This run uses the ASAP7 PDK with modified .lib files. The gates' delay, capacitance and power values were changed, so the results differ from those of the original ASAP7. The other PDK files (.lef, .gds, wire RC) are unchanged.

--- src/rtl/repadd_pkg.sv ---
// ----------------------------------------------------------------------------
// repadd_pkg
//   Shared definitions for the repeated-addition multiplier.
//
//   Contents:
//     STATE_IDLE/RUN/DONE : raw state encodings. They are exposed so that
//                           external checkers can decode the state vector
//                           without importing the enum type.
//     state_e             : controller state enum built on those encodings.
//     umax / umin         : operand ordering helpers. On a tie, umax returns
//                           the first argument and umin the second.
// ----------------------------------------------------------------------------
package repadd_pkg;

  localparam logic [1:0] STATE_IDLE = 2'd0;
  localparam logic [1:0] STATE_RUN  = 2'd1;
  localparam logic [1:0] STATE_DONE = 2'd2;

  typedef enum logic [1:0] {
    IDLE = STATE_IDLE,
    RUN  = STATE_RUN,
    DONE = STATE_DONE
  } state_e;

  // Operand ordering helpers. Each is written for a 32-bit container. The
  // caller truncates the result back to the operand width.
  function automatic logic [31:0] umax(input logic [31:0] x, input logic [31:0] y);
    return (x >= y) ? x : y;
  endfunction

  function automatic logic [31:0] umin(input logic [31:0] x, input logic [31:0] y);
    return (x >= y) ? y : x;
  endfunction

endpackage

--- src/rtl/repadd_cntr.sv ---
// ----------------------------------------------------------------------------
// repadd_cntr
//   Loadable down counter that holds the remaining number of additions.
//
//   Ports:
//     clk, rst_n : clock and asynchronous active-low reset (count clears to 0)
//     ld         : load ld_val. Load has priority over dec.
//     dec        : decrement by one
//     ld_val     : WIDTH-bit load value
//     eq1        : count is exactly 1 (the last addition is in progress)
//     eqz        : count is zero
// ----------------------------------------------------------------------------
module repadd_cntr #(
  parameter int WIDTH = 16
) (
  input  logic             clk,
  input  logic             rst_n,
  input  logic             ld,
  input  logic             dec,
  input  logic [WIDTH-1:0] ld_val,
  output logic             eq1,
  output logic             eqz
);

  logic [WIDTH-1:0] cnt_q;
  logic [WIDTH-1:0] cnt_d;

  always_comb begin
    cnt_d = cnt_q;
    if (ld) begin
      cnt_d = ld_val;
    end else if (dec) begin
      cnt_d = cnt_q - WIDTH'(1);
    end
  end

  always_ff @(posedge clk or negedge rst_n) begin
    if (!rst_n) begin
      cnt_q <= '0;
    end else begin
      cnt_q <= cnt_d;
    end
  end

  assign eq1 = (cnt_q == WIDTH'(1));
  assign eqz = (cnt_q == '0);

endmodule

--- src/rtl/repadd_mul.sv ---
// ----------------------------------------------------------------------------
// repadd_mul
//   Unsigned multiplier that works by repeated addition. The larger operand is
//   added into the product register min(din_a, din_b) times. Keeping the
//   smaller operand as the iteration count keeps latency as low as possible.
//
//   Handshake: a request is taken when start is high at a rising edge while
//   the unit is in IDLE. busy stays high from the following cycle until done
//   has been shown. done is a one-cycle pulse. product and ovf are valid while
//   done is high, and they hold their values until the next accepted start.
//   A start that arrives while busy (RUN or DONE) is ignored.
//
//   Parameters:
//     WIDTH  : operand width (>= 2)
//     PROD_W : product register width, WIDTH..2*WIDTH
//
//   Ports:
//     clk, rst_n   : clock, asynchronous active-low reset
//     start        : request, sampled only in IDLE
//     din_a, din_b : operands, sampled together with an accepted start
//     busy         : high in RUN and DONE
//     done         : one-cycle completion pulse
//     product      : PROD_W-bit result (true product mod 2^PROD_W)
//     ovf          : sticky carry-out of the accumulation, valid with done
// ----------------------------------------------------------------------------
module repadd_mul
  import repadd_pkg::*;
#(
  parameter int WIDTH  = 16,
  parameter int PROD_W = 32
) (
  input  logic              clk,
  input  logic              rst_n,
  input  logic              start,
  input  logic [WIDTH-1:0]  din_a,
  input  logic [WIDTH-1:0]  din_b,
  output logic              busy,
  output logic              done,
  output logic [PROD_W-1:0] product,
  output logic              ovf
);

  state_e            state_q, state_d;
  logic [WIDTH-1:0]  a_q, a_d;
  logic [PROD_W-1:0] product_q, product_d;
  logic              ovf_q, ovf_d;

  // Counter control
  logic              cnt_ld;
  logic              cnt_dec;
  logic [WIDTH-1:0]  cnt_ld_val;
  logic              cnt_eq1;
  logic              cnt_eqz;

  // Operand ordering. On a tie, the addend comes from din_a.
  logic [WIDTH-1:0]  op_max;
  logic [WIDTH-1:0]  op_min;

  // The accumulation adder is one bit wider than the product so that its MSB
  // is the carry that sets ovf.
  logic [PROD_W-1:0] a_ext;
  logic [PROD_W:0]   sum;

  assign op_max = WIDTH'(umax(32'(din_a), 32'(din_b)));
  assign op_min = WIDTH'(umin(32'(din_a), 32'(din_b)));

  assign a_ext  = PROD_W'(a_q);
  assign sum    = {1'b0, product_q} + {1'b0, a_ext};

  repadd_cntr #(
    .WIDTH (WIDTH)
  ) u_cntr (
    .clk    (clk),
    .rst_n  (rst_n),
    .ld     (cnt_ld),
    .dec    (cnt_dec),
    .ld_val (cnt_ld_val),
    .eq1    (cnt_eq1),
    .eqz    (cnt_eqz)
  );

  // Next-state and datapath control
  always_comb begin
    state_d    = state_q;
    a_d        = a_q;
    product_d  = product_q;
    ovf_d      = ovf_q;
    cnt_ld     = 1'b0;
    cnt_dec    = 1'b0;
    cnt_ld_val = op_min;

    case (state_q)
      IDLE: begin
        if (start) begin
          a_d       = op_max;
          product_d = '0;
          ovf_d     = 1'b0;
          cnt_ld    = 1'b1;
          // A zero operand needs no additions. The product is already 0.
          state_d   = (op_min == '0) ? DONE : RUN;
        end
      end

      RUN: begin
        product_d = sum[PROD_W-1:0];
        if (sum[PROD_W]) begin
          ovf_d = 1'b1;
        end
        cnt_dec = 1'b1;
        // The count is loaded nonzero and leaves RUN at 1, so eqz is never
        // expected here. Checking it as well makes a corrupted count fall
        // out of RUN instead of wrapping through 2^WIDTH additions.
        if (cnt_eq1 || cnt_eqz) begin
          state_d = DONE;
        end
      end

      DONE: begin
        state_d = IDLE;
      end

      default: begin
        state_d = IDLE;
      end
    endcase
  end

  always_ff @(posedge clk or negedge rst_n) begin
    if (!rst_n) begin
      state_q   <= IDLE;
      a_q       <= '0;
      product_q <= '0;
      ovf_q     <= 1'b0;
    end else begin
      state_q   <= state_d;
      a_q       <= a_d;
      product_q <= product_d;
      ovf_q     <= ovf_d;
    end
  end

  assign busy    = (state_q == RUN) || (state_q == DONE);
  assign done    = (state_q == DONE);
  assign product = product_q;
  assign ovf     = ovf_q;

endmodule
--- config.mk ---
export PLATFORM = asap7
export DESIGN_NAME = repadd_mul
export DESIGN_NICKNAME = d
export VERILOG_FILES = /design/src/rtl/repadd_pkg.sv /design/src/rtl/repadd_cntr.sv /design/src/rtl/repadd_mul.sv
export SDC_FILE = /design/constraint.sdc
export NUM_CORES = 1
export LEC_CHECK = 0
export BUFFER_PORTS_ARGS = -buffer_cell BUFx2_ASAP7_75t_R
export CAP_MARGIN = 20
export CORE_AREA = 2 2 16.1 16.3
export CORNER = WC
export CTS_CLUSTER_DIAMETER = 25
export DETAILED_ROUTE_END_ITERATION = 10
export DIE_AREA = 0 0 18.1 18.3
export PLACE_DENSITY_LB_ADDON = 0.1
export SLEW_MARGIN = 10
export SYNTH_ARGS = -nofsm -noshare
export SYNTH_HDL_FRONTEND = slang
export SYNTH_HIERARCHICAL = 1
export SYNTH_MINIMUM_KEEP_SIZE = 0
export SYNTH_SLANG_ARGS = --single-unit
export WC_NLDM_LIB_FILES = /design/modified/asap7sc7p5t_AO_RVT_SS_nldm_211120.lib /design/modified/asap7sc7p5t_INVBUF_RVT_SS_nldm_220122.lib /design/modified/asap7sc7p5t_OA_RVT_SS_nldm_211120.lib /design/modified/asap7sc7p5t_SIMPLE_RVT_SS_nldm_211120.lib /design/modified/asap7sc7p5t_SEQ_RVT_SS_nldm_220123.lib
--- constraint.sdc ---
# times in ps, capacitances in fF
create_clock -name clk -period 1205 [get_ports clk]
set_clock_uncertainty 5 [all_clocks]
set_input_delay 120.5 -clock clk [delete_from_list [all_inputs] [get_ports clk]]
set_output_delay 120.5 -clock clk [all_outputs]
set_load 10 [all_outputs]
--- asap7_excerpts/config.mk ---
# From asap7/config.mk (excerpt)
# A value set with ?= is a default, which the design's own settings replace.
export DONT_USE_CELLS          = *x1p*_ASAP7* *xp*_ASAP7*
export DONT_USE_CELLS          += SDF* ICG*
export IO_PLACER_H             ?= M4
export IO_PLACER_V             ?= M5
export MIN_ROUTING_LAYER       ?= M2
export MIN_CLK_ROUTING_LAYER   ?= M4
export MAX_ROUTING_LAYER       ?= M7
--- asap7_excerpts/tech.lef ---
# From asap7/lef/asap7_tech_1x_201209.lef (excerpt)
LAYER M1
  TYPE ROUTING ;
  DIRECTION VERTICAL ;
  PITCH 0.036 ;
  WIDTH 0.018 ;
END M1
LAYER M2
  TYPE ROUTING ;
  DIRECTION HORIZONTAL ;
  WIDTH 0.018 ;
  PITCH 0.045 0.036 ;
END M2
LAYER M3
  TYPE ROUTING ;
  DIRECTION VERTICAL ;
  PITCH 0.036 ;
  WIDTH 0.018 ;
END M3
LAYER M4
  TYPE ROUTING ;
  DIRECTION HORIZONTAL ;
  PITCH 0.048 ;
  WIDTH 0.024 ;
END M4
LAYER M5
  TYPE ROUTING ;
  DIRECTION VERTICAL ;
  PITCH 0.048 ;
  WIDTH 0.024 ;
END M5
LAYER M6
  TYPE ROUTING ;
  DIRECTION HORIZONTAL ;
  PITCH 0.064 ;
  WIDTH 0.032 ;
END M6
LAYER M7
  TYPE ROUTING ;
  DIRECTION VERTICAL ;
  PITCH 0.064 ;
  WIDTH 0.032 ;
  TYPE ROUTING ;
  DIRECTION VERTICAL ;
END M7
# From asap7/lef/asap7sc7p5t_28_R_1x_220121a.lef (excerpt)
SITE asap7sc7p5t
  CLASS CORE ;
  SIZE 0.054 BY 0.270 ;
END asap7sc7p5t
--- asap7_excerpts/setRC.tcl ---
# From asap7/setRC.tcl (excerpt)
# kohm/um and fF/um, for estimates until the routed wires are extracted.
set_layer_rc -layer M2 -resistance 4.62311E-02 -capacitance 1.84542E-01
set_layer_rc -layer M3 -resistance 3.63251E-02 -capacitance 1.53955E-01
set_layer_rc -layer M4 -resistance 2.03083E-02 -capacitance 1.89434E-01
set_layer_rc -layer M5 -resistance 1.93005E-02 -capacitance 1.71593E-01
set_layer_rc -layer M6 -resistance 1.18619E-02 -capacitance 1.76146E-01
set_layer_rc -layer M7 -resistance 1.25311E-02 -capacitance 1.47030E-01
set_wire_rc -signal -resistance 3.23151E-02 -capacitance 1.73323E-01
set_wire_rc -clock -resistance 5.13971E-02 -capacitance 1.44549E-01
--- asap7_excerpts/modified/cells.lib ---
/* Modified .lib (not the original ASAP7 values) */
/* Excerpt of the modified library that the flow read. Cells: for some kinds of gate, the type with
   the most instances after synthesis of the first run. It also covers part of the worst setup path
   after layout of the first run. Delay tables are given for some arcs of that path, cut to the rows
   and columns near its slews and loads. Further tables are examples, with their first few index
   points only. Units and nominal conditions, the same in each file, are given once. Everything else
   is left out. */
/* /design/modified/asap7sc7p5t_AO_RVT_SS_nldm_211120.lib (modified) */
library (asap7sc7p5t_AO_RVT_SS_nldm_211120) {
  delay_model : table_lookup;
  capacitive_load_unit (1,ff);
  leakage_power_unit : "1pW";
  time_unit : "1ps";
  voltage_unit : "1V";
  input_threshold_pct_fall : 50;
  input_threshold_pct_rise : 50;
  nom_voltage : 0.63;
  output_threshold_pct_fall : 50;
  output_threshold_pct_rise : 50;
  slew_lower_threshold_pct_fall : 10;
  slew_lower_threshold_pct_rise : 10;
  slew_upper_threshold_pct_fall : 90;
  slew_upper_threshold_pct_rise : 90;
  lu_table_template (delay_template_7x7_x1) {
    variable_1 : input_net_transition;
    variable_2 : total_output_net_capacitance;
  }
  power_lut_template (power_template_7x7_x1) {
    variable_1 : input_transition_time;
    variable_2 : total_output_net_capacitance;
  }
  cell (AO21x1_ASAP7_75t_R) {
    area : 0.08748;
    leakage_power () {
      value : 1053.08;
    }
    pin (Y) {
      direction : output;
      function : "(A1 * A2) + (B)";
      timing () {
        related_pin : "A1";
        timing_sense : positive_unate;
        timing_type : combinational;
        cell_rise (delay_template_7x7_x1) {
          index_1 ("5, 10");
          index_2 ("0.72, 1.44, 2.88");
          values ( \
            "13.4917, 16.3627, 21.6521", \
            "14.1821, 17.0548, 22.3434" \
          );
        }
      }
      internal_power () {
        related_pin : "B";
        when : "(!A1 * !A2)";
        rise_power (power_template_7x7_x1) {
          index_1 ("5, 10");
          index_2 ("0.72, 1.44");
          values ( \
            "0.075962, 0.0784539", \
            "0.0737616, 0.07635" \
          );
        }
      }
    }
    pin (A1) {
      direction : input;
      capacitance : 0.545376;
      rise_capacitance : 0.545376;
      fall_capacitance : 0.537484;
    }
    pin (A2) {
      direction : input;
      capacitance : 0.559947;
      rise_capacitance : 0.559695;
      fall_capacitance : 0.559947;
    }
    pin (B) {
      direction : input;
      capacitance : 0.560889;
      rise_capacitance : 0.556861;
      fall_capacitance : 0.560889;
    }
  }
}
/* /design/modified/asap7sc7p5t_INVBUF_RVT_SS_nldm_220122.lib (modified) */
library (asap7sc7p5t_INVBUF_RVT_SS_nldm_211120) {
  lu_table_template (delay_template_7x7_x1) {
    variable_1 : input_net_transition;
    variable_2 : total_output_net_capacitance;
  }
  cell (BUFx2_ASAP7_75t_R) {
    area : 0.0729;
    leakage_power () {
      value : 1169.26;
    }
    pin (Y) {
      direction : output;
      function : "A";
    }
    pin (A) {
      direction : input;
      capacitance : 0.49637;
      rise_capacitance : 0.49637;
      fall_capacitance : 0.496248;
    }
  }
  cell (BUFx3_ASAP7_75t_R) {
    area : 0.08748;
    pin (Y) {
      direction : output;
      function : "A";
      timing () {
        related_pin : "A";
        timing_sense : positive_unate;
        timing_type : combinational;
        cell_rise (delay_template_7x7_x1) {
          index_1 ("10, 20, 40");
          index_2 ("23.04, 46.08");
          values ( \
            "50.6296, 85.6665", \
            "53.2726, 88.3126", \
            "58.06, 93.1094" \
          );
        }
        cell_fall (delay_template_7x7_x1) {
          index_1 ("10, 20, 40");
          index_2 ("11.52, 23.04, 46.08");
          values ( \
            "32.2704, 45.7178, 72.2453", \
            "34.8831, 48.341, 74.8581", \
            "39.8135, 53.1755, 79.6897" \
          );
        }
      }
    }
    pin (A) {
      direction : input;
      capacitance : 0.575953;
      rise_capacitance : 0.575903;
      fall_capacitance : 0.575953;
    }
  }
  cell (INVx1_ASAP7_75t_R) {
    area : 0.04374;
    leakage_power () {
      value : 530.369;
    }
    pin (Y) {
      direction : output;
      function : "!A";
      timing () {
        related_pin : "A";
        timing_sense : negative_unate;
        timing_type : combinational;
        cell_rise (delay_template_7x7_x1) {
          index_1 ("40, 80, 160");
          index_2 ("0.72, 1.44, 2.88, 5.76, 11.52, 23.04");
          values ( \
            "16.5375, 21.9975, 30.2628, 45.3844, 75.4542, 135.611", \
            "21.9185, 29.5212, 40.9377, 57.8416, 88.0049, 147.971", \
            "28.7084, 39.246, 55.198, 78.9011, 113.033, 173.212" \
          );
        }
      }
    }
    pin (A) {
      direction : input;
      capacitance : 0.64243;
      rise_capacitance : 0.64243;
      fall_capacitance : 0.641704;
    }
  }
}
/* /design/modified/asap7sc7p5t_OA_RVT_SS_nldm_211120.lib (modified) */
library (asap7sc7p5t_OA_RVT_SS_nldm_211120) {
  lu_table_template (delay_template_7x7_x1) {
    variable_1 : input_net_transition;
    variable_2 : total_output_net_capacitance;
  }
  cell (OA211x2_ASAP7_75t_R) {
    area : 0.11664;
    leakage_power () {
      value : 1122.36;
    }
    pin (Y) {
      direction : output;
      function : "(A1 * B * C) + (A2 * B * C)";
      timing () {
        related_pin : "A1";
        timing_sense : positive_unate;
        timing_type : combinational;
        cell_rise (delay_template_7x7_x1) {
          index_1 ("5, 10, 20");
          index_2 ("1.44, 2.88, 5.76");
          values ( \
            "25.3487, 29.7201, 37.0375", \
            "26.2783, 30.639, 37.9653", \
            "28.2624, 32.6358, 39.9493" \
          );
        }
      }
    }
    pin (A1) {
      direction : input;
      capacitance : 0.543022;
      rise_capacitance : 0.540065;
      fall_capacitance : 0.543022;
    }
    pin (A2) {
      direction : input;
      capacitance : 0.577684;
      rise_capacitance : 0.577684;
      fall_capacitance : 0.577144;
    }
    pin (B) {
      direction : input;
      capacitance : 0.43793;
      rise_capacitance : 0.43793;
      fall_capacitance : 0.431922;
    }
    pin (C) {
      direction : input;
      capacitance : 0.450187;
      rise_capacitance : 0.450187;
      fall_capacitance : 0.441923;
    }
  }
}
/* /design/modified/asap7sc7p5t_SIMPLE_RVT_SS_nldm_211120.lib (modified) */
library (asap7sc7p5t_SIMPLE_RVT_SS_nldm_211120) {
  lu_table_template (delay_template_7x7_x1) {
    variable_1 : input_net_transition;
    variable_2 : total_output_net_capacitance;
  }
  power_lut_template (power_template_7x7_x1) {
    variable_1 : input_transition_time;
    variable_2 : total_output_net_capacitance;
  }
  cell (AND2x2_ASAP7_75t_R) {
    area : 0.08748;
    leakage_power () {
      value : 1309.91;
    }
    pin (Y) {
      direction : output;
      function : "(A * B)";
      timing () {
        related_pin : "A";
        timing_sense : positive_unate;
        timing_type : combinational;
        cell_rise (delay_template_7x7_x1) {
          index_1 ("5, 10, 20");
          index_2 ("1.44, 2.88");
          values ( \
            "15.8657, 19.0469", \
            "16.6652, 19.8449", \
            "18.134, 21.3037" \
          );
        }
      }
    }
    pin (A) {
      direction : input;
      capacitance : 0.52357;
      rise_capacitance : 0.52357;
      fall_capacitance : 0.51147;
    }
    pin (B) {
      direction : input;
      capacitance : 0.573754;
      rise_capacitance : 0.573169;
      fall_capacitance : 0.573754;
    }
  }
  cell (MAJx2_ASAP7_75t_R) {
    area : 0.13122;
    leakage_power () {
      value : 1614.39;
    }
    pin (Y) {
      direction : output;
      function : "(A * B) + (A * C) + (B * C)";
      timing () {
        related_pin : "A";
        timing_sense : positive_unate;
        timing_type : combinational;
        cell_rise (delay_template_7x7_x1) {
          index_1 ("5, 10");
          index_2 ("1.44, 2.88, 5.76");
          values ( \
            "30.4416, 36.0955, 45.8865", \
            "31.906, 37.5442, 47.347" \
          );
        }
      }
    }
    pin (A) {
      direction : input;
      capacitance : 0.60035;
      rise_capacitance : 0.600042;
      fall_capacitance : 0.60035;
    }
    pin (B) {
      direction : input;
      capacitance : 1.12993;
      rise_capacitance : 1.12086;
      fall_capacitance : 1.12993;
    }
    pin (C) {
      direction : input;
      capacitance : 0.953231;
      rise_capacitance : 0.953231;
      fall_capacitance : 0.951387;
    }
  }
  cell (NAND2x1_ASAP7_75t_R) {
    area : 0.08748;
    leakage_power () {
      value : 652.736;
    }
    pin (Y) {
      direction : output;
      function : "(!A) + (!B)";
      timing () {
        related_pin : "A";
        timing_sense : negative_unate;
        timing_type : combinational;
        cell_fall (delay_template_7x7_x1) {
          index_1 ("80, 160, 320");
          index_2 ("0.72, 1.44");
          values ( \
            "16.0947, 19.8347", \
            "19.92, 25.2799", \
            "23.2383, 31.051" \
          );
        }
      }
    }
    pin (A) {
      direction : input;
      capacitance : 0.897152;
      rise_capacitance : 0.897152;
      fall_capacitance : 0.865647;
    }
    pin (B) {
      direction : input;
      capacitance : 0.896711;
      rise_capacitance : 0.896621;
      fall_capacitance : 0.896711;
    }
  }
  cell (NOR2x1_ASAP7_75t_R) {
    area : 0.08748;
    leakage_power () {
      value : 906.195;
    }
    pin (Y) {
      direction : output;
      function : "(!A * !B)";
      timing () {
        related_pin : "A";
        timing_sense : negative_unate;
        timing_type : combinational;
        cell_rise (delay_template_7x7_x1) {
          index_1 ("5, 10");
          index_2 ("0.72, 1.44, 2.88");
          values ( \
            "10.3191, 13.7602, 20.5672", \
            "11.5268, 14.9934, 21.8284" \
          );
        }
      }
    }
    pin (A) {
      direction : input;
      capacitance : 0.977813;
      rise_capacitance : 0.949616;
      fall_capacitance : 0.977813;
    }
    pin (B) {
      direction : input;
      capacitance : 0.99388;
      rise_capacitance : 0.99388;
      fall_capacitance : 0.992088;
    }
  }
  cell (OR2x2_ASAP7_75t_R) {
    area : 0.08748;
    pin (Y) {
      direction : output;
      function : "(A) + (B)";
      timing () {
        related_pin : "A";
        timing_sense : positive_unate;
        timing_type : combinational;
        cell_rise (delay_template_7x7_x1) {
          index_1 ("80, 160, 320");
          index_2 ("1.44, 2.88, 5.76");
          values ( \
            "27.2854, 30.2334, 35.5352", \
            "35.9008, 39.0478, 44.3783", \
            "47.8895, 51.4265, 57.0618" \
          );
        }
      }
    }
    pin (A) {
      direction : input;
      capacitance : 0.444652;
      rise_capacitance : 0.436764;
      fall_capacitance : 0.444652;
    }
    pin (B) {
      direction : input;
      capacitance : 0.457612;
      rise_capacitance : 0.457612;
      fall_capacitance : 0.456666;
    }
  }
  cell (OR3x1_ASAP7_75t_R) {
    area : 0.08748;
    leakage_power () {
      value : 709.027;
    }
    pin (Y) {
      direction : output;
      function : "(A) + (B) + (C)";
    }
    pin (A) {
      direction : input;
      capacitance : 0.516228;
      rise_capacitance : 0.516228;
      fall_capacitance : 0.515533;
    }
    pin (B) {
      direction : input;
      capacitance : 0.480249;
      rise_capacitance : 0.47405;
      fall_capacitance : 0.480249;
    }
    pin (C) {
      direction : input;
      capacitance : 0.480739;
      rise_capacitance : 0.472341;
      fall_capacitance : 0.480739;
    }
  }
  cell (TIEHIx1_ASAP7_75t_R) {
    area : 0.04374;
    leakage_power () {
      value : 0.451408;
    }
    pin (H) {
      direction : output;
      function : "1";
    }
  }
  cell (XNOR2x2_ASAP7_75t_R) {
    area : 0.16038;
    leakage_power () {
      value : 1967.98;
    }
    pin (Y) {
      direction : output;
      function : "(A * B) + (!A * !B)";
      timing () {
        related_pin : "A";
        timing_sense : positive_unate;
        timing_type : combinational;
        when : "B";
        cell_rise (delay_template_7x7_x1) {
          index_1 ("5, 10, 20");
          index_2 ("1.44, 2.88, 5.76");
          values ( \
            "29.9701, 35.5011, 45.0577", \
            "31.2139, 36.7468, 46.3043", \
            "33.6653, 39.1881, 48.7486" \
          );
        }
      }
      internal_power () {
        related_pin : "B";
        when : "!A";
        rise_power (power_template_7x7_x1) {
          index_1 ("5, 10");
          index_2 ("1.44, 2.88, 5.76");
          values ( \
            "0.31502, 0.319514, 0.323865", \
            "0.312137, 0.316537, 0.320905" \
          );
        }
      }
    }
    pin (A) {
      direction : input;
      capacitance : 1.09165;
      rise_capacitance : 1.09067;
      fall_capacitance : 1.09165;
    }
    pin (B) {
      direction : input;
      capacitance : 1.03914;
      rise_capacitance : 1.03914;
      fall_capacitance : 0.936114;
    }
  }
}
/* /design/modified/asap7sc7p5t_SEQ_RVT_SS_nldm_220123.lib (modified) */
library (asap7sc7p5t_SEQ_RVT_SS_nldm_220123) {
  lu_table_template (delay_template_7x7) {
    variable_1 : input_net_transition;
    variable_2 : total_output_net_capacitance;
  }
  power_lut_template (passive_power_template_7x1) {
    variable_1 : input_transition_time;
  }
  cell (DFFASRHQNx1_ASAP7_75t_R) {
    area : 0.37908;
    leakage_power () {
      value : 2322.55;
    }
    pin (QN) {
      direction : output;
      function : "IQN";
      timing () {
        related_pin : "CLK";
        timing_sense : non_unate;
        timing_type : rising_edge;
        cell_fall (delay_template_7x7) {
          index_1 ("20, 40");
          index_2 ("1.44, 2.88, 5.76");
          values ( \
            "65.7085, 75.5088, 89.6848", \
            "70.4725, 80.2794, 94.4458" \
          );
        }
      }
    }
    pin (CLK) {
      direction : input;
      capacitance : 0.403603;
      rise_capacitance : 0.403603;
      fall_capacitance : 0.403058;
      internal_power () {
        when : "(!D * !RESETN * !SETN * !QN)";
        rise_power (passive_power_template_7x1) {
          index_1 ("5, 10, 20");
          values ( \
            "0.212268, 0.210696, 0.208206" \
          );
        }
      }
    }
    pin (D) {
      direction : input;
      capacitance : 0.490864;
      rise_capacitance : 0.490864;
      fall_capacitance : 0.485174;
    }
    pin (RESETN) {
      direction : input;
      capacitance : 0.654743;
      rise_capacitance : 0.654743;
      fall_capacitance : 0.651991;
    }
    pin (SETN) {
      direction : input;
      capacitance : 0.954561;
      rise_capacitance : 0.954561;
      fall_capacitance : 0.954087;
    }
    ff (IQN,IQNN) {
      clear : "!SETN";
      clocked_on : "CLK";
      next_state : "!D";
      preset : "!RESETN";
    }
  }
}
The following results are with the modified .lib, not the original.
# == Yosys cells after proc, flatten, opt, wreduce, memory -nomap -nowiden ==
# Cells that the tools add are included.
# totals
regBits,67
out_inout_bits,35
wordCells,41
# op_classes
add_sub_neg,2
n_lt_le_gt_ge,1
eq_ne,6
n_mux,16
n_reduce_logical,11
# op_table
operator,n
$mux 16,4
$pmux 32 s2,1
$add 32x16->33,1
$logic_not 16->1,2
$mux 32,1
$eq 16x1->1 const B,1
$ge 16x16->1,1
$sub 16x1->16 const B,1
$mux 2,3
$ne 2x2->1 const B,3
$reduce_and 2->1,3
$mux 1,5
$pmux 2 s2,1
$reduce_bool 2->1,2
$reduce_and 3->1,1
$eq 2x1->1 const B,1
$eq 2x2->1 const B,1
$logic_not 2->1,1
$logic_or 1x1->1,2
$pmux 1 s2,1

# == Logic depth before layout (Yosys ltp) ==
# Gate-level depths: netlist of the first run.
# logic_depth
depth_word,6
depth_mapped,13

# == Modules after synthesis ==
# Netlist of the first run, hierarchy kept.
# modules_own_cells
mod,instances,cells_per_inst,area_each_um2,seq_area_each_um2
repadd_mul,1,508,64.866,19.333
repadd_cntr,1,97,15.426,6.065

# == Worst setup path before layout of the first run ==
# OpenSTA, ideal clock, no wires.
# synth_timing
path_type,register to register
start,reg product_q[1] (netlist: product[1])
end,reg product_q[26] (netlist: product[26])
setup_time_ps,22.0
t_arrival_ps,513.7
t_required_ps,1178.0
slack_ps,664.3
path_stages_with_launch,12
n_path_buf,0
period_less_slack_ps,540.7
path_cell_list,DFFASRHQNx1 -> INVx1 -> FAx1 -> MAJx2 -> MAJx2 -> OA211x2 -> OA31x2 -> OAI21x1 -> AND3x1 -> AND5x2 -> XNOR2x1 -> AND2x4
# synth_between
elab_chain_len,2
# synth_lines
item,line_no,rtl
start: declaration,repadd_mul.sv:45,"logic [PROD_W-1:0] product_q, product_d;"
start signal: assignment,repadd_mul.sv:137,product_q <= product_d;
$add 32x16->33,repadd_mul.sv:68,"assign sum = {1'b0, product_q} + {1'b0, a_ext};"
$pmux 32 s2,repadd_mul.sv:92,case (state_q)
# No other way between the ends.
# A chain may end at the register's enable or synchronous reset.

# == Worst setup path in the final report of the first run ==
# layout_timing
start,reg state_q[0]
end,out busy
# layout_between
elab_chain_len,2
word_cells_on_any_way,3
# layout_lines
item,line_no,rtl
start: declaration,repadd_mul.sv:43,"state_e state_q, state_d;"
start signal: assignment,repadd_mul.sv:135,state_q <= state_d;
$eq 2x1->1 / $eq 2x2->1 (equally long branches),repadd_mul.sv:142,assign busy = (state_q == RUN) || (state_q == DONE);
$logic_or 1x1->1 (*),repadd_mul.sv:142,
end: declaration,repadd_mul.sv:37,"output logic busy,"
# Every way passes the cells marked *; elsewhere a longest branch is shown, timed or not.

# == The excerpt's cells in the synthesized netlist of the first run ==
# synth_cell_usage
cell_type,n,area_um2
INVx1,76,3.324
DFFASRHQNx1,67,25.398
AO21x1,47,4.112
AND2x2,32,2.799
NAND2x1,30,2.624
BUFx2,30,2.187
XNOR2x2,26,4.170
OA211x2,24,2.799
NOR2x1,22,1.925
OR3x1,20,1.750
MAJx2,14,1.837
OR2x2,12,1.050
BUFx3,9,0.787
TIEHIx1,2,0.087
other types (30),194,25.442
all cells,605,80.292

# == Cell delays on the worst setup path of the routed design of the first run ==
# Loads are pin plus wire capacitance. Wire resistance can move a delay away from a plain table lookup.
# layout_path_start
path_type,register to output
launch_clk_at_ps,62.6
# layout_arcs
cell_type,pins,edge_in_out,input_wire_delay_ps,in_slew_ps,fanout,load_cap_fF,arc_delay_ps,t_out_ps
DFFASRHQNx1,CLK to QN,rise to fall,0.0,24.4,4,2.93,76.7,139.2
INVx1,A to Y,fall to rise,0.2,42.0,9,8.66,60.6,200.1
NAND2x1,A to Y,rise to fall,0.9,109.9,1,0.60,16.8,217.8
BUFx3,A to Y,fall to fall,0.0,18.6,23,27.98,49.9,267.7
INVx1,A to Y,fall to rise,0.6,78.6,1,0.60,20.5,288.8
BUFx3,A to Y,rise to rise,0.0,24.4,30,27.82,57.6,346.5
OR2x2,A to Y,rise to rise,5.6,107.3,1,0.59,28.5,380.5
BUFx2,A to Y,rise to rise,0.0,8.4,1,10.20,38.3,418.9
# layout_path_end
t_arrival_ps,420.1
t_required_ps,1079.5
slack_ps,659.4

The following results are with the modified .lib, not the original.
==> results of run 1 <==
critical path, delay by kind of cell, from the launching register on:
family | cells | cell delay [ps]
buffers and inverters | 5 | 227
flip-flops | 1 | 77
AND/OR/NAND/NOR | 2 | 45
synthesized netlist by cell type, types with 2 or more instances:
| cell type | instances |
|---|---|
| AND2x2 | 32 |
| AND3x1 | 19 |
| AND4x1 | 7 |
| AND4x2 | 6 |
| AND5x2 | 4 |
| AO211x2 | 4 |
| AO21x1 | 47 |
| AO21x2 | 5 |
| AO22x1 | 6 |
| AO31x2 | 2 |
| AO32x1 | 6 |
| AOI211x1 | 2 |
| AOI21x1 | 22 |
| BUFx2 | 30 |
| BUFx3 | 9 |
| BUFx6f | 4 |
| DFFASRHQNx1 | 67 |
| INVx1 | 76 |
| MAJx2 | 14 |
| NAND2x1 | 30 |
| NOR2x1 | 22 |
| OA211x2 | 24 |
| OA21x2 | 22 |
| OA22x2 | 3 |
| OA31x2 | 3 |
| OAI21x1 | 21 |
| OAI22x1 | 2 |
| OR2x2 | 12 |
| OR3x1 | 20 |
| OR4x1 | 14 |
| OR5x1 | 4 |
| TIEHIx1 | 2 |
| XNOR2x1 | 15 |
| XNOR2x2 | 26 |
| XOR2x2 | 14 |
final cells by class:
type | count | area, um^2 | area share
multi-input combinational | 417 | 47.92 | 0.5345
sequential | 67 | 25.40 | 0.2833
timing repair buffer | 74 | 5.468 | 0.06098
inverter | 76 | 3.324 | 0.03707
tap | 104 | 3.033 | 0.03382
tie | 67 | 2.931 | 0.03268
clock buffer | 10 | 1.181 | 0.01317
clock inverter | 6 | 0.4082 | 0.004553
sequential cells by signal (all words and copies together) (netlist names):
register	cells
a_q	16
ovf	1
product	32
state_q	2
u_cntr/cnt_q	16
metrics by stage:
| stage | hold WS [ps] | power (mW) | setup WS, ps |
|---|---|---|---|
| 2_1_floorplan | 46.78 | 0.3661 | 664.3 |
| 3_3_place_gp | 49.10 | 0.3907 | 684.9 |
| 3_5_place_dp | 49.50 | 0.3938 | 679.3 |
| 4_1_cts | 49.28 | 0.4234 | 654.7 |
| 5_1_grt | 50.07 | 0.4390 | 637.4 |
| 6_report | 48.59 | 0.4207 | 659.4 |
power by group:
part | switching, mW | internal (mW) | total [mW]
combinational | 0.144 | 0.119 | 0.264
sequential | 0.0423 | 0.0855 | 0.128
clock | 0.0199 | 0.00915 | 0.0291
total | 0.206 | 0.214 | 0.421
how the worst max path moves through the flow:
stage	end	slack (ps)	from	cells past startpoint
finish	busy	659	state_q[0]$_DFFE_PN0P_	7
global route	busy	637	state_q[0]$_DFFE_PN0P_	7
CTS	busy	655	state_q[0]$_DFFE_PN0P_	7
detailed placement	state_q[1]$_DFFE_PN0P_	679	din_a[15]	10
global placement	state_q[1]$_DFFE_PN0P_	685	din_a[15]	10
floorplan	product[26]$_DFFE_PN0P_	664	product[1]$_DFFE_PN0P_	11
cell families after synthesis:
logic type                 synth area share
and+or+nand+nor                      0.2106
buffers and inverters               0.08571
DFF                                  0.3163
AOI/OAI and AO/OA                    0.2482
xor gates and xnor gates             0.1126
other                              0.001090
adders and majority gates           0.02542
layer usage:
| metal | GRT usage | wire length [um] | up-vias | share of wire |
|---|---|---|---|---|
| M7 | 0 | 0 | - | 0 |
| M6 | 0 | 0 | 0 | 0 |
| M5 | 0.01292 | 25 | 0 | 0.014 |
| M4 | 0.02534 | 168 | 32 | 0.093 |
| M3 | 0.1246 | 859 | 300 | 0.47 |
| M2 | 0.1608 | 763 | 3289 | 0.42 |
| M1 | - | - | 2197 | - |
==> summary.txt, run 1 <==
Status
  • Run status: finished, final reports clean

Clock tree
  • Sink Count: 67
  • CTS Root Cell: BUFx4
  • TritonCTS buffer count: 9
  • CTS Hold Bufs: 0
  • TritonCTS clock tree: built
  • Post-CTS Resized: 0
  • Clk Latency, worst-skew pair: 64 ps
  • Clock Path Buffers: 2
  • H-tree depth: 3
  • CTS clk-pin slew, worst paths: 26 ps
  • Post-CTS Setup Inserts: 0

Floorplanning
  • I/O pin count: 70
  • FP Rows: 52
  • Starting Density: 0.4073
  • DIE HEIGHT: 18.30 um
  • DIE AREA: 331.2 um^2
  • Die width: 18.10 um
  • Core area: 197.1 um^2

GRT
  • Total gr overflow: 0
  • Largest net degree at the start of global routing: 68
  • First-pass GRT wire length: 2855 um
  • GRT Total Usage: 0.06613
  • Vias in the first global route: 5363

Route
  • Total routed wirelength: 1816 um
  • Post-route antenna net violation count: 0
  • Vias per inst: 7.086
  • Initial DRC count: 156
  • # DRC: 0
  • Pre-antenna DRT Iters: 4
  • DR WL/cell: 2.212 um
  • Via count: 5818

Yosys
  • Mapped cell area: 80.29 um^2
  • Yosys warns: 33
  • Synth area leader: DFFASRHQNx1
  • Seq/Total Area, Yosys: 0.3163
  • Post-synth cell types: 44
  • Area contributors post-synth: DFFASRHQNx1 32%, XNOR2x2 5.2%, AO21x1 5.1%
  • Main synth FF type: DFFASRHQNx1
  • Post-Syn Instances: 605
  • Mapped Avg Cell Area: 0.1327 um^2
  • Top cell type's share of synthesized area: 0.3163
  • Ys async rst share: 1.000
  • Seq cells post-synth: 67

STA
  • Max-slew violation count: 0
  • Tcrit/Tclk final: 0.4528
  • Slew margin rel.: 0.2313
  • Fin. Hold Viols: 0
  • F_max: 1833 MHz
  • Worst Tran Pin Value: 246.0 ps
  • Setup TNS Final: 0 ps
  • RSZ-0062 raised after global routing: false
  • Final setup vio count: 0
  • Minimum clock period: 545.6 ps

Worst setup path
  • Internal reg-to-reg setup slack: 709 ps
  • FF-to-FF Start: product[1]$_DFFE_PN0P_
  • Data arrival, critical path: 420 ps
  • CP max-delay cell: DFFASRHQNx1
  • Critical path cell sequence: INVx1 -> NAND2x1 -> BUFx3 -> INVx1 -> BUFx3 -> OR2x2 -> BUFx2
  • Max stage delay on crit path: 77 ps
  • Crit Path Max Fanout: 30
  • Worst r2r dst: product[26]$_DFFE_PN0P_
  • CP Launch Type: flip-flop
  • Worst Setup End Kind: output pin
  • Kind of critical path: flip-flop to output pin
  • Worst EP required: 1080 ps
  • Worst-case reg-to-reg path depth: 11

Final layout
  • Post-route cell area: 89.67 um^2
  • Most frequent cells in the layout: 76 x INVx1, 69 x BUFx2, 67 x DFFASRHQNx1, 67 x TIEHIx1, 47 x AO21x1
  • Final non-filler cell total: 821
  • Layout area overhead: 11.68%
  • Commonest non-fill, non-tap cell in the layout: INVx1
  • Layout fillers: 1092
  • Nets: 748
  • Share of cells above drive strength 1: 0.3696
  • Diodes inserted: 0
  • Post-Route Utilization: 0.4549

Min path
  • Hold Path Origin: ovf$_DFFE_PN0P_
  • Worst Hold Depth: 1
  • WHS Endpoint: ovf$_DFFE_PN0P_
  • Hold WC Path Type: flip-flop to flip-flop

Power
  • Max VDD drop: 1377 uV
  • Leakage: 529.1 nW
  • P per Cell Area: 4691 nW/um^2

Place
  • RD Place Congestion: 0.5542
  • Dpl cell area: 88.08 um^2
  • HPWL Detailed: 1381 um
  • I/O Buffers: 69
  • Number of cells after detailed placement: 805

Run
  • Max-cap violations: 0
Note: power is estimated with default switching activity, not from simulation.
==> inputs of run 2 (changes only) <==
clock period = 520 ps   (was 1205 ps; I/O delays follow)
The following results are with the modified .lib, not the original.
==> summary.txt, run 2 (synthesis gave the netlist of run 1 again) <==
GRT
  • Vias in the first global route: 5413 (+0.93%)
  • First-pass GRT wire length: 2841 um (-0.49%)
  • Largest net degree at the start of global routing: 50 (-26%)
  • GRT Total Usage: 0.06612 (about the same)
  • Total gr overflow: 0 (unchanged)

Clock tree
  • CTS Hold Bufs: 0 (unchanged)
  • TritonCTS clock tree: built
  • CTS Root Cell: BUFx4
  • Post-CTS Resized: 0 (unchanged)
  • TritonCTS buffer count: 9 (unchanged)
  • Clock Path Buffers: 2 (unchanged)
  • Post-CTS Setup Inserts: 0 (unchanged)
  • Sink Count: 67 (unchanged)
  • Clk Latency, worst-skew pair: 63 ps (-2 ps)
  • H-tree depth: 3 (unchanged)
  • CTS clk-pin slew, worst paths: 25 ps (about the same)

STA
  • Minimum clock period: 490.9 ps
  • Setup TNS Final: 0 ps (unchanged)
  • Hold_ws: 26.73 ps (-21.86 ps)
  • RSZ-0062 raised after global routing: false
  • Final setup vio count: 0 (unchanged)
  • Slew margin rel.: 0.2058 (-0.02550)
  • Max-slew violation count: 0 (unchanged)
  • Fin. Hold Viols: 0 (unchanged)
  • Final WS setup: 29.13 ps (-630.2 ps)
  • F_max: 2037 MHz
  • Worst Tran Pin Value: 254.2 ps (+8.160 ps)
  • Tcrit/Tclk final: 0.9440

Floorplanning
  • DIE HEIGHT: 18.30 um (unchanged)
  • I/O pin count: 70 (unchanged)
  • Die width: 18.10 um (unchanged)
  • FP Rows: 52 (unchanged)
  • Core area: 197.1 um^2 (unchanged)
  • DIE AREA: 331.2 um^2 (unchanged)
  • Starting Density: 0.4073 (unchanged)

Place
  • Number of cells after detailed placement: 811 (+0.75%)
  • Pre-CTS setup slack: 32.18 ps (-647.1 ps)
  • HPWL Detailed: 1402 um (+1.5%)
  • RD Place Congestion: 0.5592 (+0.90%)
  • Dpl cell area: 88.62 um^2 (+0.61%)
  • I/O Buffers: 69 (unchanged)

Final layout
  • Diodes inserted: 0 (unchanged)
  • Post-route cell area: 90.21 um^2 (+0.60%)
  • Most frequent cells in the layout: 75 x INVx1, 71 x BUFx2, 67 x DFFASRHQNx1, 67 x TIEHIx1, 47 x AO21x1
  • Commonest non-fill, non-tap cell in the layout: INVx1
  • Final non-filler cell total: 827 (+0.73%)
  • Nets: 754 (+0.80%)
  • Layout area overhead: 12.35%
  • Layout fillers: 1089 (-0.27%)
  • Max reg flops: 32 (unchanged)
  • Share of cells above drive strength 1: 0.3762 (+0.006615)

Route
  • M3 WL post-DR: 873 um (+1.6%)
  • Pre-antenna DRT Iters: 4 (unchanged)
  • DR WL M4: 169 um (+0.60%)
  • # DRC: 0 (unchanged)
  • Routed M2 length: 734 um (-3.8%)
  • Post-route antenna net violation count: 0 (unchanged)
  • Total routed wirelength: 1810 um (-0.33%)
  • Initial DRC count: 131 (-16%)
  • DR WL/cell: 2.189 um (-1.1%)
  • Vias per inst: 6.966 (-1.7%)
  • Via count: 5761 (-0.98%)

Worst setup path
  • CP max-delay cell: DFFASRHQNx1
  • Max stage delay on crit path: 77 ps (about the same)
  • Worst EP required: 558 ps (-521 ps)
  • Worst Setup End Kind: flip-flop
  • Critical path cell sequence: INVx1 -> FAx1 -> MAJx2 -> MAJx2 -> OA211x2 -> OA31x2 -> OAI21x1 -> AND3x1 -> AND5x2 -> XNOR2x1 -> AND2x4
  • Data arrival, critical path: 529 ps (+109 ps)
  • Critical path's most frequent cell: MAJx2
  • Kind of critical path: flip-flop to flip-flop
  • CP Launch Type: flip-flop
  • Crit Path Max Fanout: 5 (-83%)

Status
  • Run status: finished, final reports clean

Run
  • Max-cap violations: 0 (unchanged)

Power
  • Leakage: 534.9 nW (+1.1%)
  • Max VDD drop: 3388 uV (+150%)
  • P per Cell Area: 10830 nW/um^2 (+130%)

Min path
  • Hold WC Path Type: primary input to flip-flop
==> run 2: cell count changes in the layout (fill, tap and decap cells not counted) <==
cell and delta:
INVx4 -2, INVx3 +2, BUFx2 +2, BUFx3 +6
INVx1 -1, INVx2 -1
==> run 2: stage by stage <==
stage | power, mW | util
2_1_floorplan | 0.8481 | -
3_3_place_gp | 0.9072 | 0.4496
3_5_place_dp | 0.9142 | 0.4496
4_1_cts | 0.9823 | 0.4576
5_1_grt | 1.018 | 0.4576
6_report | 0.9772 | 0.4576
==> run 2: where the power goes <==
part	internal, mW	leakage (nW)	switching [mW]	total (mW)
clock network	0.0220	16.5	0.0449	0.0669
registers	0.198	92.0	0.0949	0.293
logic	0.278	426	0.338	0.617
==> run 2: area by class of cell <==
type | instances | area [um^2] | area share
Clock buffer | 12 | 1.327 | 0.01471
Clock inverter | 4 | 0.2624 | 0.002909
Inverter | 76 | 3.339 | 0.03701
Multi-Input combinational cell | 417 | 47.92 | 0.5313
Sequential cell | 67 | 25.40 | 0.2816
Tap cell | 104 | 3.033 | 0.03362
Tie cell | 67 | 2.931 | 0.03249
Timing Repair Buffer | 80 | 5.992 | 0.06643
==> run 2: worst paths after layout <==
check / from / slack (ps) / cells after the start / endpoint
max: a_q[1]$_DFFE_PN0P_ / 29 / 11 / product[26]$_DFFE_PN0P_
min: din_b[15] / 27 / 3 / a_q[15]$_DFFE_PN0P_
max reg2reg: a_q[1]$_DFFE_PN0P_ / 29 / 11 / product[26]$_DFFE_PN0P_
min reg2reg: ovf$_DFFE_PN0P_ / 50 / 1 / ovf$_DFFE_PN0P_
max in group asynchronous: rst_n / 370 / 2 / product[16]$_DFFE_PN0P_
min in group asynchronous: rst_n / 34 / 1 / product[13]$_DFFE_PN0P_
==> run 2: worst max-delay path: cells and delay by family (launching register included) <==
family / cells / cell delay (ps)
buffers and inverters: 1 / 27
XOR/XNOR: 1 / 32
flip-flops: 1 / 77
AO/OA/AOI/OAI: 3 / 100
adder cells (fa/ha/maj): 3 / 144
AND/OR/NAND/NOR: 3 / 83
==> run 2: metal layers <==
| layer | GRT usage | share of wire |
|---|---|---|
| M4 | 0.02593 | 0.093 |
| M3 | 0.1290 | 0.48 |
| M5 | 0.01448 | 0.018 |
| M6 | 0 | 0 |
| M7 | 0 | 0 |
| M2 | 0.1532 | 0.41 |
